`src/rtl/ant_switch_allocator.sv`:
```
// Switch allocator for the ant router: one round-robin arbiter per output port,
// gated by downstream credits, producing registered crossbar grants.
module ant_switch_allocator #(
    parameter int N       = 5,
    parameter int M       = 5,
    parameter int CREDITS = 4
) (
    input  logic                                   i_clk,
    input  logic                                   i_reset,
    input  logic [0:N-1][M-1:0]                    i_output_req,
    input  logic [M-1:0]                           i_credit_return,
    output logic [0:N-1][M-1:0]                    o_grant,
    output logic [0:N-1]                           o_input_ack,
    output logic [M-1:0]                           o_output_val,
    output logic [0:M-1][$clog2(N)-1:0]            o_output_sel,
    output logic [0:M-1][$clog2(CREDITS+1)-1:0]    o_credit_count,
    output logic [0:N-1]                           o_req_error,
    output logic [M-1:0]                           o_credit_err
);

    localparam int SEL_W = $clog2(N);
    localparam int CNT_W = $clog2(CREDITS + 1);

    logic [0:N-1]              req_vld_p0;
    logic [0:N-1]              req_err_p0;
    logic [0:N-1][M-1:0]       grant_p0;
    logic [M-1:0]              out_vld_p0;
    logic [0:M-1][SEL_W-1:0]   out_sel_p0;
    logic [0:M-1][SEL_W-1:0]   rr_ptr;
    logic [0:M-1][CNT_W-1:0]   credit_cnt;

    function automatic logic [SEL_W-1:0] ptr_next(input logic [SEL_W-1:0] winner);
        return (winner == SEL_W'(N - 1)) ? '0 : winner + 1'b1;
    endfunction

    // A return arriving at a full counter is dropped; the error flag reports it.
    function automatic logic [CNT_W-1:0] credit_next(input logic [CNT_W-1:0] cnt,
                                                     input logic gnt,
                                                     input logic ret);
        logic [CNT_W-1:0] res;
        res = cnt;
        if (gnt && !ret)
            res = cnt - 1'b1;
        else if (!gnt && ret && cnt != CNT_W'(CREDITS))
            res = cnt + 1'b1;
        return res;
    endfunction

    // Inputs whose grant is still visible are masked to avoid a double grant.
    always_comb begin
        for (int i = 0; i < N; i++) begin
            req_err_p0[i] = ($countones(i_output_req[i]) > 1);
            req_vld_p0[i] = $onehot(i_output_req[i]) && !o_input_ack[i];
        end
    end

    always_comb begin
        logic [SEL_W-1:0] idx;
        int               sum;
        grant_p0   = '0;
        out_vld_p0 = '0;
        out_sel_p0 = '0;
        idx        = '0;
        sum        = 0;
        for (int j = 0; j < M; j++) begin
            if (credit_cnt[j] != '0) begin
                for (int k = 0; k < N; k++) begin
                    sum = int'(rr_ptr[j]) + k;
                    if (sum >= N)
                        sum = sum - N;
                    idx = SEL_W'(sum);
                    if (!out_vld_p0[j] && req_vld_p0[idx] && i_output_req[idx][j]) begin
                        out_vld_p0[j]      = 1'b1;
                        out_sel_p0[j]      = idx;
                        grant_p0[idx][j]   = 1'b1;
                    end
                end
            end
        end
    end

    // ---- stage boundary: registered grants, pointers and credits ----
    always_ff @(posedge i_clk) begin
        if (i_reset) begin
            o_grant      <= '0;
            o_input_ack  <= '0;
            o_output_val <= '0;
            o_output_sel <= '0;
            o_req_error  <= '0;
            o_credit_err <= '0;
            rr_ptr       <= '0;
            for (int j = 0; j < M; j++)
                credit_cnt[j] <= CNT_W'(CREDITS);
        end else begin
            o_grant      <= grant_p0;
            o_output_val <= out_vld_p0;
            o_output_sel <= out_sel_p0;
            o_req_error  <= req_err_p0;
            for (int i = 0; i < N; i++)
                o_input_ack[i] <= |grant_p0[i];
            for (int j = 0; j < M; j++) begin
                credit_cnt[j]   <= credit_next(credit_cnt[j], out_vld_p0[j], i_credit_return[j]);
                o_credit_err[j] <= i_credit_return[j] && !out_vld_p0[j] &&
                                   (credit_cnt[j] == CNT_W'(CREDITS));
                if (out_vld_p0[j])
                    rr_ptr[j] <= ptr_next(out_sel_p0[j]);
            end
        end
    end

    assign o_credit_count = credit_cnt;

endmodule

```
`config.mk`:
```
export PLATFORM = ihp-sg13g2
export DESIGN_NAME = ant_switch_allocator
export DESIGN_NICKNAME = d
export VERILOG_FILES = /design/src/rtl/ant_switch_allocator.sv
export SDC_FILE = /design/constraint.sdc
export NUM_CORES = 1
export LEC_CHECK = 0
export ABC_CLOCK_PERIOD_IN_PS = 3250
export BUFFER_PORTS_ARGS = -buffer_cell sg13g2_buf_1
export CORE_MARGIN = 20
export CORE_UTILIZATION = 36
export DETAILED_ROUTE_END_ITERATION = 8
export MAX_ROUTING_LAYER = Metal4
export PLACE_DENSITY = 0.6
export SLEW_MARGIN = 20
export SYNTH_ARGS = -nofsm -noshare
export SYNTH_HDL_FRONTEND = slang
export SYNTH_SLANG_ARGS = --single-unit
```
`constraint.sdc`:
```
create_clock -name i_clk -period 3.25 [get_ports i_clk]
set_input_delay 0.65 -clock i_clk [delete_from_list [all_inputs] [get_ports i_clk]]
set_output_delay 0.65 -clock i_clk [all_outputs]
set_load 0.01 [all_outputs]
```
* Yosys cells after proc, flatten, opt, wreduce, memory -nomap -nowiden
Cells that the tools add are included.
** Storage, ports and cells
- Bits in registers :: 90
- Bits of input ports :: 32
- Output and inout port bits :: 75
** Operators by class
- Magnitude comparators :: 80
- Reduce and logical (&&, ||, !) cells :: 145
- Eq/ne operators :: 20
- Bitwise operators :: 49
- $add $sub $neg :: 100
- Muxes and demuxes :: 395
** Operator list (number)
- 2-to-1 mux 25 bit :: 50
- OR 25 bit :: 24
- binary-select mux 5 bit (select 3 bit) :: 25
- demux 5 bit (select 3 bit) :: 25
- 2-to-1 mux 3 bit :: 110
- 2-to-1 mux 1 bit :: 115
- >= comparator 4 bit, second input constant :: 25
- < comparator 4 x 1 -> 1 bit, second input constant :: 25
- inverter 3 -> 4 bit :: 25
- logical AND 1 bit :: 95
- >= comparator 4 x 3 -> 1 bit, second input constant :: 20
- binary-select mux 1 bit (select 3 bit) :: 25
- 2-to-1 mux 5 bit :: 15
- subtractor 3 bit, second input constant :: 25
- 2-to-1 mux 4 bit :: 15
- adder 1 x 1 -> 2 bit :: 20
- adder 3 x 2 -> 4 bit, second input constant :: 10
- zero test 1 bit :: 35
- adder 2 x 2 -> 3 bit :: 10
- adder 3 x 1 -> 3 bit, second input constant :: 10
- equality test 3 bit, second input constant :: 10
- 2-to-1 mux 2 bit :: 15
- OR reduction 5 bit :: 5
- adder 3 x 1 -> 4 bit :: 5
- other kinds (10) :: 50

* Longest topological paths before layout
Gate-level depths: netlist of the first run.
- Depth in word-level cells :: 92
- Gate-level depth with buffers :: 18
- Gate-level depth less buffers :: 12

* Worst setup path before layout of the first run
Ideal clock, no wire load.
- Kind :: input -> register
- From :: input port i_output_req[20] (netlist bit)
- To :: register o_input_ack[3] (netlist bit)
- Buffers on the path :: 5
- Slack :: 0.643 ns
- Stages on the path :: 17
- Arrival time :: 2.483 ns
- Library setup time :: 0.124 ns
- Cells stage by stage :: buf_8 nor2b_2 and3_2 buf_8 or4_1 buf_4 buf_8 a221oi_1 nor3_2 and2_1 buf_2 mux2_1 a221oi_1 nor2_1 o21ai_1 o21ai_1 or4_1
** On the way
- Word-level cells in the longest chain between the ends :: 92
- Elaborated cells between the ends (all ways) :: 275
** RTL lines
- start, declared :: RTL line 10 : input logic [0:N-1][M-1:0] i_output_req,
- adder 1 x 1 -> 2 bit (implied by the code) :: RTL line 53 : req_vld_p0[i] = $onehot(i_output_req[i]) && !o_input_ack[i];
- adder 2 x 2 -> 3 bit (implied by the code) :: RTL line 53
- adder 3 x 1 -> 3 bit (implied by the code) :: RTL line 53
- equality test 3 x 1 -> 1 bit :: RTL line 53
- logical AND 1 bit :: RTL line 53
- binary-select mux 1 bit (select 3 bit) :: RTL line 72 : if (!out_vld_p0[j] && req_vld_p0[idx] && i_output_req[idx][j]) begin
- 2-to-1 mux 1 bit (implied by the code) (2 in series) :: RTL line 72
- logical AND 1 bit :: RTL line 72
- (+75 left out)
- 2-to-1 mux 25 bit :: RTL line 66 : if (credit_cnt[j] != '0) begin
- OR 25 bit (no line)
- 2-to-1 mux 25 bit :: RTL line 72
- 2-to-1 mux 25 bit :: RTL line 66
- OR 25 bit (no line)
- 2-to-1 mux 25 bit :: RTL line 72
- 2-to-1 mux 25 bit (*) :: RTL line 66
- OR reduction 5 bit (*) :: RTL line 100 : o_input_ack[i] <= |grant_p0[i];
- end signal, assigned by index :: RTL line 100
- end, declared :: RTL line 13 : output logic [0:N-1] o_input_ack,
Mark *: on every way between the ends. The rest lies on a longest branch, timed or not. The select of a mux whose other input is x is not followed.
A chain may end at the register's enable or synchronous reset.

* Worst setup path in the final report of the first run
- From :: input port i_output_req[13] (netlist bit)
- To :: register o_input_ack[0] (netlist bit)
Same word-level chain as after synthesis.

==> results of run 1 <==
-- per-layer routing --
layer / share of wire, % / global-route usage (%) / vias up
Metal4: 7.7 / 0.256 / 0
Metal3: 44 / 14.7 / 725
Metal2: 48 / 23.6 / 5753
Metal1: - / - / 5971
Metal5: 0 / - / -
-- kinds of logic (layout without fill, tap and decap cells) --
family,count (synthesis),count (layout),synth area share (%)
xor gates and xnor gates,18,18,1.39
and+or+nand+nor,767,767,36.7
AOI/OAI and AO/OA,420,420,23.1
buffers and inverters,237,382,11.6
other,1,85,0.0386
muxes,51,51,5.03
DFF,85,85,22.1
-- worst max-delay path: stages --
cell and delay (ps):
buf_1 100, or2_1 150, nor4_1 200, nor4_1 90, buf_1 220, buf_1 200, a221oi_1 260, nand3_1 250
nand3_1 160, or2_1 140, nor2_1 60, a221oi_1 230, nor2_1 120, nor2_1 100, a21oi_1 90, buf_4 100
-- through the flow --
step           setup WS, ps  instance area [µm²]  hold WS, ps  util (%)
6_report                305                20600          345      40.5
5_1_grt                25.9                20600          359      40.5
4_1_cts                 353                20600          341      40.5
3_5_place_dp           50.0                19800          334      38.9
3_3_place_gp           65.2                19800          298      38.9
2_1_floorplan           643                19400          377         -
-- flip-flops by register name (all words and copies together), names as in the netlist --
name	flops
rr_ptr	15
o_req_error	5
o_credit_count	15
o_output_val	5
o_grant	21
o_output_sel	14
o_input_ack	5
o_credit_err	5
-- cell usage after synthesis, drive strengths merged --
| cell | count |
|---|---|
| a21o | 43 |
| a21oi | 113 |
| a221oi | 43 |
| a22oi | 73 |
| and2 | 46 |
| and3 | 22 |
| and4 | 11 |
| buf | 192 |
| dfrbpq | 85 |
| inv | 45 |
| mux2 | 50 |
| mux4 | 1 |
| nand2 | 138 |
| nand2b | 45 |
| nand3 | 78 |
| nand3b | 9 |
| nand4 | 16 |
| nor2 | 204 |
| nor2b | 37 |
| nor3 | 56 |
| nor4 | 44 |
| o21ai | 148 |
| or2 | 39 |
| or3 | 10 |
| or4 | 12 |
| tiehi | 1 |
| xnor2 | 6 |
| xor2 | 12 |
-- power by group through the flow --
stage / combinational, µW / clock [µW] / sequential (µW)
after detailed placement: 4090 / 0 / 2080
final: 4200 / 1140 / 2070
after CTS: 4110 / 1170 / 2070
after global placement: 4080 / 0 / 2080
after global routing: 4600 / 1210 / 2100
after floorplan: 3160 / 0 / 2010
-- final cells by class --
cell class              count  area [µm²]  share of cell area, %
clock inverters            11        59.9                  0.290
clock buffers              17         749                   3.64
tie cells                  85         617                   2.99
flip-flops and latches     85        4160                   20.2
inverters                  45         247                   1.20
multi-input cells        1256       12400                   60.4
repair buffers            309        2330                   11.3
-- worst max path at each step --
stage | from | end | slack [ps] | cells past startpoint
4_1_cts | i_output_req[13] | o_input_ack[0] | 350 | 16
2_1_floorplan | i_output_req[20] | o_input_ack[3] | 640 | 17
3_3_place_gp | i_output_req[13] | o_input_ack[0] | 70 | 16
6_report | i_output_req[13] | o_input_ack[0] | 300 | 16
5_1_grt | i_output_req[13] | o_input_ack[0] | 30 | 16
3_5_place_dp | i_output_req[13] | o_input_ack[0] | 50 | 16
==> results by group, run 1 <==
Logic synthesis
  – Netlist Area Pre-Place: between 15000 and 20000 µm²
  – Synth top area share: 22.1%
  – Seq cells post-synth: 85
  – Seq/Total Area, Yosys: approximately 22%
  – Synthesized instance count: around 1600
  – Largest area contributor in the netlist: dfrbpq_1
  – Yosys cell types: 40
  – YS warnings: 1
  – Mean Syn Cell Area: around 12 µm²
  – Synth top area cells: dfrbpq_1, nor2_1, o21ai_1

Placed design
  – DP Wirelength: 42700 µm
  – Placed cells: 1780
  – GP Congestion: 0.643
  – IO Port Bufs: between 100 and 150

Clocking
  – Clock Latency Late Sink: 310 ps
  – CTS sink count: 85
  – Clock Pin Slew Worst Setup and Hold Paths: 30 ps
  – Post-CTS setup buffer count: 0
  – H-tree depth: 4
  – Clk root buf: buf_8
  – Resized Gates After CTS: 0
  – CTS Buffer Depth: 2
  – Cts bufs inserted: 17
  – CTS tree: done
  – Hold buffer count at CTS: 0

Floorplanning
  – Std-Cell Rows: 59
  – N_taps: 0
  – Core Area: between 50000 and 60000 µm²
  – Die Span Y: 269 µm
  – Initial Util: 37.0%
  – Die W: 269 µm
  – Die ar.: 72100 µm²
  – Ports: roughly 110

Timing
  – Setup_tns: 0 ps
  – Hold Violations, Final: 0
  – Slew @ Worst Pin: 438 ps
  – Final Cycle Share: 90.6%
  – Setup violations, final: 0
  – Fin. max-slew vios: 0
  – RSZ-0062 raised after global routing: no
  – Rel. slew slack: 82.5%
  – Tmin final: 2950 ps
  – Pins over their fanout limit: 1
  – Maximum clock rate: 340 MHz
  – Skew final: between 20 and 25 ps

Global route
  – Vias in the first global route: between 10000 and 15000
  – Gr usage total: between 10% and 20%
  – Largest net degree at the start of global routing: 17
  – Congestion Overflow GR: 0
  – First-pass GRT wire length: 80800 µm
  – Initial antenna violation count: 0

Critical path
  – Critical Path Fanout Max: 7
  – Crit path launch type: input pin
  – Worst R2R Setup Slack: 530 ps
  – Reg2Reg Capture Point: o_input_ack[0]
  – R2R depth: 15
  – Critical path required time: 3430 ps
  – Crit path DAT: 3130 ps
  – Critical Path Sink Type: flip-flop
  – Worst Setup Path Type: input pin to flip-flop
  – Critical R2R Launch: o_input_ack[2]

Pwr
  – Seq pwr share: 27.9%
  – Switching fraction of total power: 42.7%
  – Internal: 4240 µW
  – Pwr Total: roughly 7400 µW
  – Clock power frac: 15.3%
  – Psw: about 3200 µW
  – Combinational power share: 56.7%
  – Leak pwr: 1.95 µW
  – P per Cell Area: 359 nW/µm²
  – Peak supply drop: between 5 and 6 mV

Layout
  – Post-layout net count: 1831
  – Filler Cell Count: 3395
  – Most common cell after layout, fill and taps aside: buf_1
  – Ant diodes: 0
  – Share of layout cells above drive strength 1: 3.71%
  – P&R area growth vs syn: 9.62%
  – Post-Layout Cell Count: approximately 1800
  – Most frequent cells in the layout: buf_1, nor2_1, o21ai_1

Detailed routing
  – Metal2 WL: 25400 µm
  – Metal4 WL: just over 4000 µm
  – Via density: 6.89
  – Routed via count: ~12000
  – # DRC: 0
  – Final wirelength: 52800 µm
  – Post-DRT Antenna Nets: 0
  – Metal3 WL: 23300 µm
  – DR iter-0 viols: approximately 1100
  – Pre-antenna DRT Iters: 5
  – Wire length per cell: 29.2 µm

Job
  – Maxcap violations: 0

Min path
  – Class of the tightest hold or removal check: flip-flop to flip-flop
  – Hold path depth: 2
  – Hold EP: o_credit_count[6]
  – Hold path start: o_credit_count[6]

Outcome
  – Status: finished with violations
  – Failing checks: max-fanout violations
No activity file was read; power rests on OpenSTA's default activity.
==> run 2, diff against run 1 <==
==> constraint.sdc (replaced) <==
create_clock -name i_clk -period 3.25 [get_ports i_clk]
set_input_delay 0.65 -clock i_clk [delete_from_list [all_inputs] [get_ports i_clk]]
set_output_delay 0.65 -clock i_clk [all_outputs]
set_load 0.1 [all_outputs]
==> results by group, run 2 (synthesized netlist as in run 1, its figures left out) <==
Layout
  – Most common cell after layout, fill and taps aside: buf_1 (unchanged)
  – Register area: 4160 µm² (unchanged)
  – Share of layout cells above drive strength 1: 3.72% (was 3.71%)
  – Ant diodes: 0 (unchanged)
  – Max FFs per register: 21 (unchanged)
  – Post-layout net count: 1826 (was 1831)
  – Multi-input logic area: 12400 µm² (unchanged)
  – Filler Cell Count: 3333 (was 3395)
  – Biggest register: o_grant (unchanged)
  – P&R area growth vs syn: 9.50% (was 9.62%)
  – Final core occ: 40.5% (about the same)
  – Most frequent cells in the layout: buf_1, nor2_1, o21ai_1 (unchanged)

Timing
  – Tmin final: 2850 ps (was 2950 ps)
  – Rel. slew slack: 81.3% (was 82.5%)
  – Hold Violations, Final: 0 (unchanged)
  – Final Cycle Share: 87.6% (was 90.6%)
  – RSZ-0062 raised after global routing: no (unchanged)
  – Fin. max-slew vios: 0 (unchanged)
  – Pins over their fanout limit: 1 (unchanged)
  – Maximum clock rate: 351 MHz (was 340 MHz)
  – Skew final: 11.6 ps (was 21.2 ps)
  – Slew @ Worst Pin: 470 ps (was 438 ps)
  – Setup violations, final: 0 (unchanged)
  – Setup_tns: 0 ps (unchanged)

Floorplanning
  – Die Span Y: 269 µm (unchanged)
  – Initial Util: 37.0% (unchanged)
  – N_taps: 0 (unchanged)
  – Std-Cell Rows: 59 (unchanged)
  – Die W: 269 µm (unchanged)
  – Core Area: 50800 µm² (unchanged)
  – Ports: 107 (unchanged)
  – Die ar.: 72100 µm² (unchanged)

Clocking
  – Clk root buf: buf_8 (unchanged)
  – Clock Latency Late Sink: 310 ps (about the same)
  – Post-CTS setup buffer count: 0 (unchanged)
  – Clock Pin Slew Worst Setup and Hold Paths: 30 ps (about the same)
  – CTS sink count: 85 (unchanged)
  – H-tree depth: 4 (unchanged)
  – Resized Gates After CTS: 0 (unchanged)
  – Cts bufs inserted: 17 (unchanged)
  – CTS Buffer Depth: 2 (unchanged)
  – CTS tree: done (unchanged)
  – Hold buffer count at CTS: 0 (unchanged)

Job
  – Maxcap violations: 0 (unchanged)

Critical path
  – Critical Path Fanout Max: 7 (unchanged)
  – Peak per-stage delay on the critical path: 270 ps (was 260 ps)
  – Slowest CP cell: a221oi_1 (unchanged)
  – Critical path required time: 3450 ps (was 3430 ps)
  – Crit path DAT: 3040 ps (was 3130 ps)
  – CP top delay family: simple AND/OR/NAND/NOR gates (unchanged)
  – Critical Path Sink Type: flip-flop (unchanged)
  – Worst Setup Path Type: input pin to flip-flop (unchanged)
  – Crit path cell chain: buf_1 > or2_1 > nor4_1 > nor4_1 > buf_1 > buf_1 > a221oi_1 > nand3_1 > nand3_1 > or2_1 > nor2_1 > a221oi_1 > nor2_1 > nor2_1 > a21oi_1 > buf_4 (unchanged)
  – Crit path launch type: input pin (unchanged)
  – Worst Path Buf+Inv: 4 (unchanged)
  – Worst R2R Setup Slack: 640 ps (was 530 ps)

Pwr
  – Switching fraction of total power: 48.5% (was 42.7%)
  – Combinational power share: 61.1% (was 56.7%)
  – Leak pwr: 1.96 µW (was 1.95 µW)
  – P per Cell Area: 399 nW/µm² (was 359 nW/µm²)
  – Seq pwr share: 25.1% (was 27.9%)
  – Internal: 4230 µW (was 4240 µW)
  – Pwr Total: 8220 µW (was 7400 µW)
  – Psw: 3990 µW (was 3160 µW)
  – Peak supply drop: 3.94 mV (was 5.42 mV)
  – Clock power frac: 13.8% (was 15.3%)

Global route
  – Initial antenna violation count: 0 (unchanged)
  – Gr usage total: 12.7% (was 13.0%)
  – First-pass GRT wire length: 78700 µm (was 80800 µm)
  – Vias in the first global route: 11653 (was 11765)
  – Largest net degree at the start of global routing: 17 (unchanged)
  – Congestion Overflow GR: 0 (unchanged)

Detailed routing
  – Post-DRT Antenna Nets: 0 (unchanged)
  – Pre-antenna DRT Iters: 5 (unchanged)
  – # DRC: 0 (unchanged)
  – Final wirelength: 51800 µm (was 52800 µm)
  – Via density: 6.73 (was 6.89)
  – Metal4 WL: 4010 µm (was 4040 µm)
  – DR iter-0 viols: 965 (was 1117)
  – Routed via count: 12127 (was 12449)
  – Metal2 WL: 24700 µm (was 25400 µm)
  – Top sig layer: Metal4 (unchanged)
  – Metal3 WL: 23100 µm (was 23300 µm)
  – Wire length per cell: 28.7 µm (was 29.2 µm)

Placed design
  – IO Port Bufs: 106 (unchanged)
  – DP Wirelength: 42200 µm (was 42700 µm)
  – GP Congestion: 0.654 (was 0.643)

Min path
  – Class of the tightest hold or removal check: flip-flop to flip-flop (unchanged)

Outcome
  – Failing checks: max-fanout violations (unchanged)
  – Status: finished with violations (unchanged)
-- run 2: cell types whose count changed in the layout (fill, tap and decap cells not counted) --
cell,delta
buf_2,-1
buf_8,+1
buf_1,-5
-- run 2: path summary, 6_finish.rpt --
check,from,endpoint,depth (start not counted)
setup / recovery,i_output_req[13],o_input_ack[0],16
setup reg to reg,o_input_ack[2],o_input_ack[0],15
hold / removal,o_credit_count[4],o_credit_err[3],1
hold reg to reg,o_credit_count[4],o_credit_err[3],1
-- run 2: cell type report --
type                       count  share of cell area, %
multi-input combinational   1256                   60.5
sequential                    85                   20.2
timing repair buffer         304                   11.2
clock buffer                  17                   3.64
tie                           85                   3.00
inverter                      45                   1.20
clock inverter                11                  0.291
-- run 2: power groups by stage --
stage,Sequential (µW),Combinational [µW],Clock (µW)
3_5_place_dp,2080,4930,0
6_report,2060,5030,1130
5_1_grt,2100,5430,1220
4_1_cts,2070,4950,1170
3_3_place_gp,2080,4930,0
2_1_floorplan,2830,3200,0
-- run 2: stage by stage --
step	hold slack (ps)	instance area, µm²	worst slack (ps)	std cells
2_1_floorplan	531	19400	643	1663
3_5_place_dp	334	19800	129	1775
6_report	340	20600	403	1803
4_1_cts	342	20600	452	1803
3_3_place_gp	331	19800	133	1775
5_1_grt	357	20600	207	1803
-- run 2: layer usage --
layer   vias to the layer above  GRT usage, %
Metal3                      648          14.6
Metal4                        0         0.589
Metal1                     5952             -
Metal2                     5527          22.5
Metal5                        -             -
==> run 3, diff against run 2 <==
--- a/config.mk
+++ b/config.mk
@@ -8,10 +8,11 @@
 export ABC_CLOCK_PERIOD_IN_PS = 3250
 export BUFFER_PORTS_ARGS = -buffer_cell sg13g2_buf_1
 export CORE_MARGIN = 20
-export CORE_UTILIZATION = 36
+export CORE_UTILIZATION = 48
 export DETAILED_ROUTE_END_ITERATION = 8
+export GPL_TIMING_DRIVEN = 0
 export MAX_ROUTING_LAYER = Metal4
-export PLACE_DENSITY = 0.6
+export PLACE_DENSITY = 0.74
 export SLEW_MARGIN = 20
 export SYNTH_ARGS = -nofsm -noshare
 export SYNTH_HDL_FRONTEND = slang
==> results by group, run 3 (synthesized netlist as in run 1, its figures left out) <==
Global route
  – Largest net degree at the start of global routing: 17 (unchanged)
  – Congestion Overflow GR: 0 (unchanged)
  – Initial antenna violation count: 0 (unchanged)
  – Vias in the first global route: 12119 (was 11653)
  – Gr usage total: 17.7% (was 12.7%)
  – First-pass GRT wire length: 85300 µm (was 78700 µm)

Clocking
  – CTS tree: done (unchanged)
  – Cts bufs inserted: 17 (unchanged)
  – Clock Latency Late Sink: 310 ps (about the same)
  – Clock Pin Slew Worst Setup and Hold Paths: 30 ps (about the same)
  – H-tree depth: 4 (unchanged)
  – CTS sink count: 85 (unchanged)
  – Clk root buf: buf_8 (unchanged)
  – CTS Buffer Depth: 2 (unchanged)

Layout
  – Filler Cell Count: 2216 (was 3333)
  – Most common cell after layout, fill and taps aside: buf_1 (unchanged)
  – Biggest register: o_grant (unchanged)
  – Share of layout cells above drive strength 1: 8.03% (was 3.72%)
  – Ant diodes: 0 (unchanged)
  – Post-layout net count: 1928 (was 1826)
  – P&R area growth vs syn: 16.3% (was 9.50%)
  – Most frequent cells in the layout: buf_1, nor2_1, o21ai_1 (unchanged)
  – Max FFs per register: 21 (unchanged)

Detailed routing
  – Post-DRT Antenna Nets: 0 (unchanged)
  – Metal2 WL: 24400 µm (was 24700 µm)
  – Wire length per cell: 29.8 µm (was 28.7 µm)
  – Metal3 WL: 24700 µm (was 23100 µm)
  – Final wirelength: 56700 µm (was 51800 µm)
  – Via density: 6.93 (was 6.73)
  – Pre-antenna DRT Iters: 5 (unchanged)
  – DR iter-0 viols: 1217 (was 965)
  – Metal4 WL: 7580 µm (was 4010 µm)
  – Routed via count: 13205 (was 12127)
  – # DRC: 0 (unchanged)

Floorplanning
  – Initial Util: 49.3% (was 37.0%)
  – N_taps: 0 (unchanged)
  – Die W: 238 µm (was 269 µm)
  – Die ar.: 56600 µm² (was 72100 µm²)
  – Ports: 107 (unchanged)
  – Core Area: 38100 µm² (was 50800 µm²)
  – Std-Cell Rows: 51 (was 59)
  – Die Span Y: 238 µm (was 269 µm)

Pwr
  – Psw: 4160 µW (was 3990 µW)
  – Internal: 4460 µW (was 4230 µW)
  – Pwr Total: 8620 µW (was 8220 µW)
  – Clock power frac: 13.1% (was 13.8%)
  – Combinational power share: 64.2% (was 61.1%)
  – Peak supply drop: 10.1 mV (was 3.94 mV)
  – P per Cell Area: 394 nW/µm² (was 399 nW/µm²)
  – Switching fraction of total power: 48.2% (was 48.5%)
  – Leak pwr: 1.12 µW (was 1.96 µW)
  – Seq pwr share: 22.7% (was 25.1%)

Critical path
  – Critical Path Sink Type: flip-flop (unchanged)
  – Crit path cell chain: buf_8 > buf_2 > or2_1 > nor4_2 > or4_1 > buf_8 > buf_16 > buf_2 > a221oi_1 > nor3_2 > buf_1 > a21o_1 > nor2_1 > a221oi_1 > nor2_1 > o21ai_1 > o21ai_1 > or4_1 (was buf_1 > or2_1 > nor4_1 > nor4_1 > buf_1 > buf_1 > a221oi_1 > nand3_1 > nand3_1 > or2_1 > nor2_1 > a221oi_1 > nor2_1 > nor2_1 > a21oi_1 > buf_4)
  – Crit path launch type: input pin (unchanged)
  – Critical R2R Launch: rr_ptr[8] (was o_input_ack[2])
  – Peak per-stage delay on the critical path: 250 ps (was 270 ps)
  – CP top delay family: simple AND/OR/NAND/NOR gates (unchanged)
  – Critical path required time: 3420 ps (was 3450 ps)
  – Worst Setup Path Type: input pin to flip-flop (unchanged)
  – Worst Path Buf+Inv: 6 (was 4)
  – Crit path DAT: 3310 ps (was 3040 ps)
  – Critical Path Source: i_output_req[19] (was i_output_req[13])
  – Critical Path Fanout Max: 8 (was 7)
  – Slowest CP cell: a221oi_1 (unchanged)

Placed design
  – GP Congestion: 0.683 (was 0.654)
  – Pre-CTS setup slack: -614 ps (was 129 ps)
  – IO Port Bufs: 87 (was 106)
  – DP Wirelength: 45200 µm (was 42200 µm)

Timing
  – Tmin final: 3130 ps (was 2850 ps)
  – Fin. max-slew vios: 0 (unchanged)
  – Slew @ Worst Pin: 461 ps (was 470 ps)
  – Maximum clock rate: 319 MHz (was 351 MHz)
  – Final Cycle Share: 96.3% (was 87.6%)
  – Rel. slew slack: 81.6% (was 81.3%)
  – Fin worst setup slack: 119 ps (was 403 ps)
  – Setup violations, final: 0 (unchanged)
  – Pins over their fanout limit: 1 (unchanged)
  – Hold_ws: 335 ps (was 340 ps)
  – Skew final: 13.8 ps (was 11.6 ps)
  – Hold Violations, Final: 0 (unchanged)

Min path
  – Hold path start: o_credit_count[7] (was o_credit_count[4])
  – Class of the tightest hold or removal check: flip-flop to flip-flop (unchanged)

Outcome
  – Failing checks: max-fanout violations (unchanged)
  – Status: finished with violations (unchanged)

Job
  – Maxcap violations: 0 (unchanged)
-- run 3: cell count changes in the layout (fill, tap and decap cells not counted), moves of 2 or more --
cell	change
buf_8	+15
buf_2	+47
nor4_2	+2
nor4_1	-2
buf_1	+20
buf_4	+19
-- run 3: worst paths after layout --
path / end / slack, ps / cells after the start
max reg2reg: o_input_ack[3] / 300 / 16
min: o_credit_err[2] / 340 / 2
min reg2reg: o_credit_err[2] / 340 / 2
max: o_input_ack[3] / 120 / 18
-- run 3: layer usage --
| metal | GRT usage, % | vias up | share of wire, % |
|---|---|---|---|
| Metal5 | - | - | 0 |
| Metal4 | 1.88 | 0 | 13 |
| Metal3 | 19.7 | 1099 | 44 |
| Metal2 | 30.8 | 5944 | 43 |
| Metal1 | - | 6162 | - |
-- run 3: worst register-to-register path, stage delays in order (launching register included) --
cell,delay [ps]
dfrbpq_1,170
buf_2,80
buf_1,170
inv_1,130
buf_1,190
nor2_1,300
a22oi_1,150
a21o_1,190
a21o_1,150
buf_8,90
buf_1,140
and2_1,130
a221oi_1,240
nor2_1,120
o21ai_1,190
o21ai_1,180
or4_1,190
-- run 3: power groups by stage --
stage / Combinational, µW / Sequential (µW) / Clock [µW]
2_1_floorplan: 3200 / 2830 / 0
3_3_place_gp: 5080 / 1960 / 0
3_5_place_dp: 5320 / 1970 / 0
4_1_cts: 5360 / 1960 / 1160
5_1_grt: 5940 / 1970 / 1190
6_report: 5530 / 1950 / 1130
-- run 3: final cells by class --
class | count | area, µm² | area share [%]
flip-flops and latches | 85 | 4160 | 19.0
repair buffers | 214 | 1610 | 7.38
tie cells | 85 | 617 | 2.82
inverters | 45 | 247 | 1.13
clock buffers | 17 | 749 | 3.43
plain buffers | 192 | 1940 | 8.85
clock inverters | 11 | 59.9 | 0.274
multi-input cells | 1256 | 12500 | 57.1
-- run 3: metrics by stage --
step                cell area [µm²]  utilization, %  std cells  setup TNS, ps
CTS                           21700            57.0       1892              0
global route                  21900            57.4       1905          -15.5
detailed placement            20800            54.6       1857         -16570
floorplan                     19400               -       1663              0
finish                        21900            57.4       1905              0
global placement              20000            52.6       1750           -242
-- run 3: repair_timing --
action / CTS / global route
hold endpoints to repair: 0 / 0
pin swaps: 7 / 7
gates resized for setup: 8 / 17
endpoints found under the setup margin: 20 / 26
hold buffers: 0 / 0
setup buffers: 7 / 13
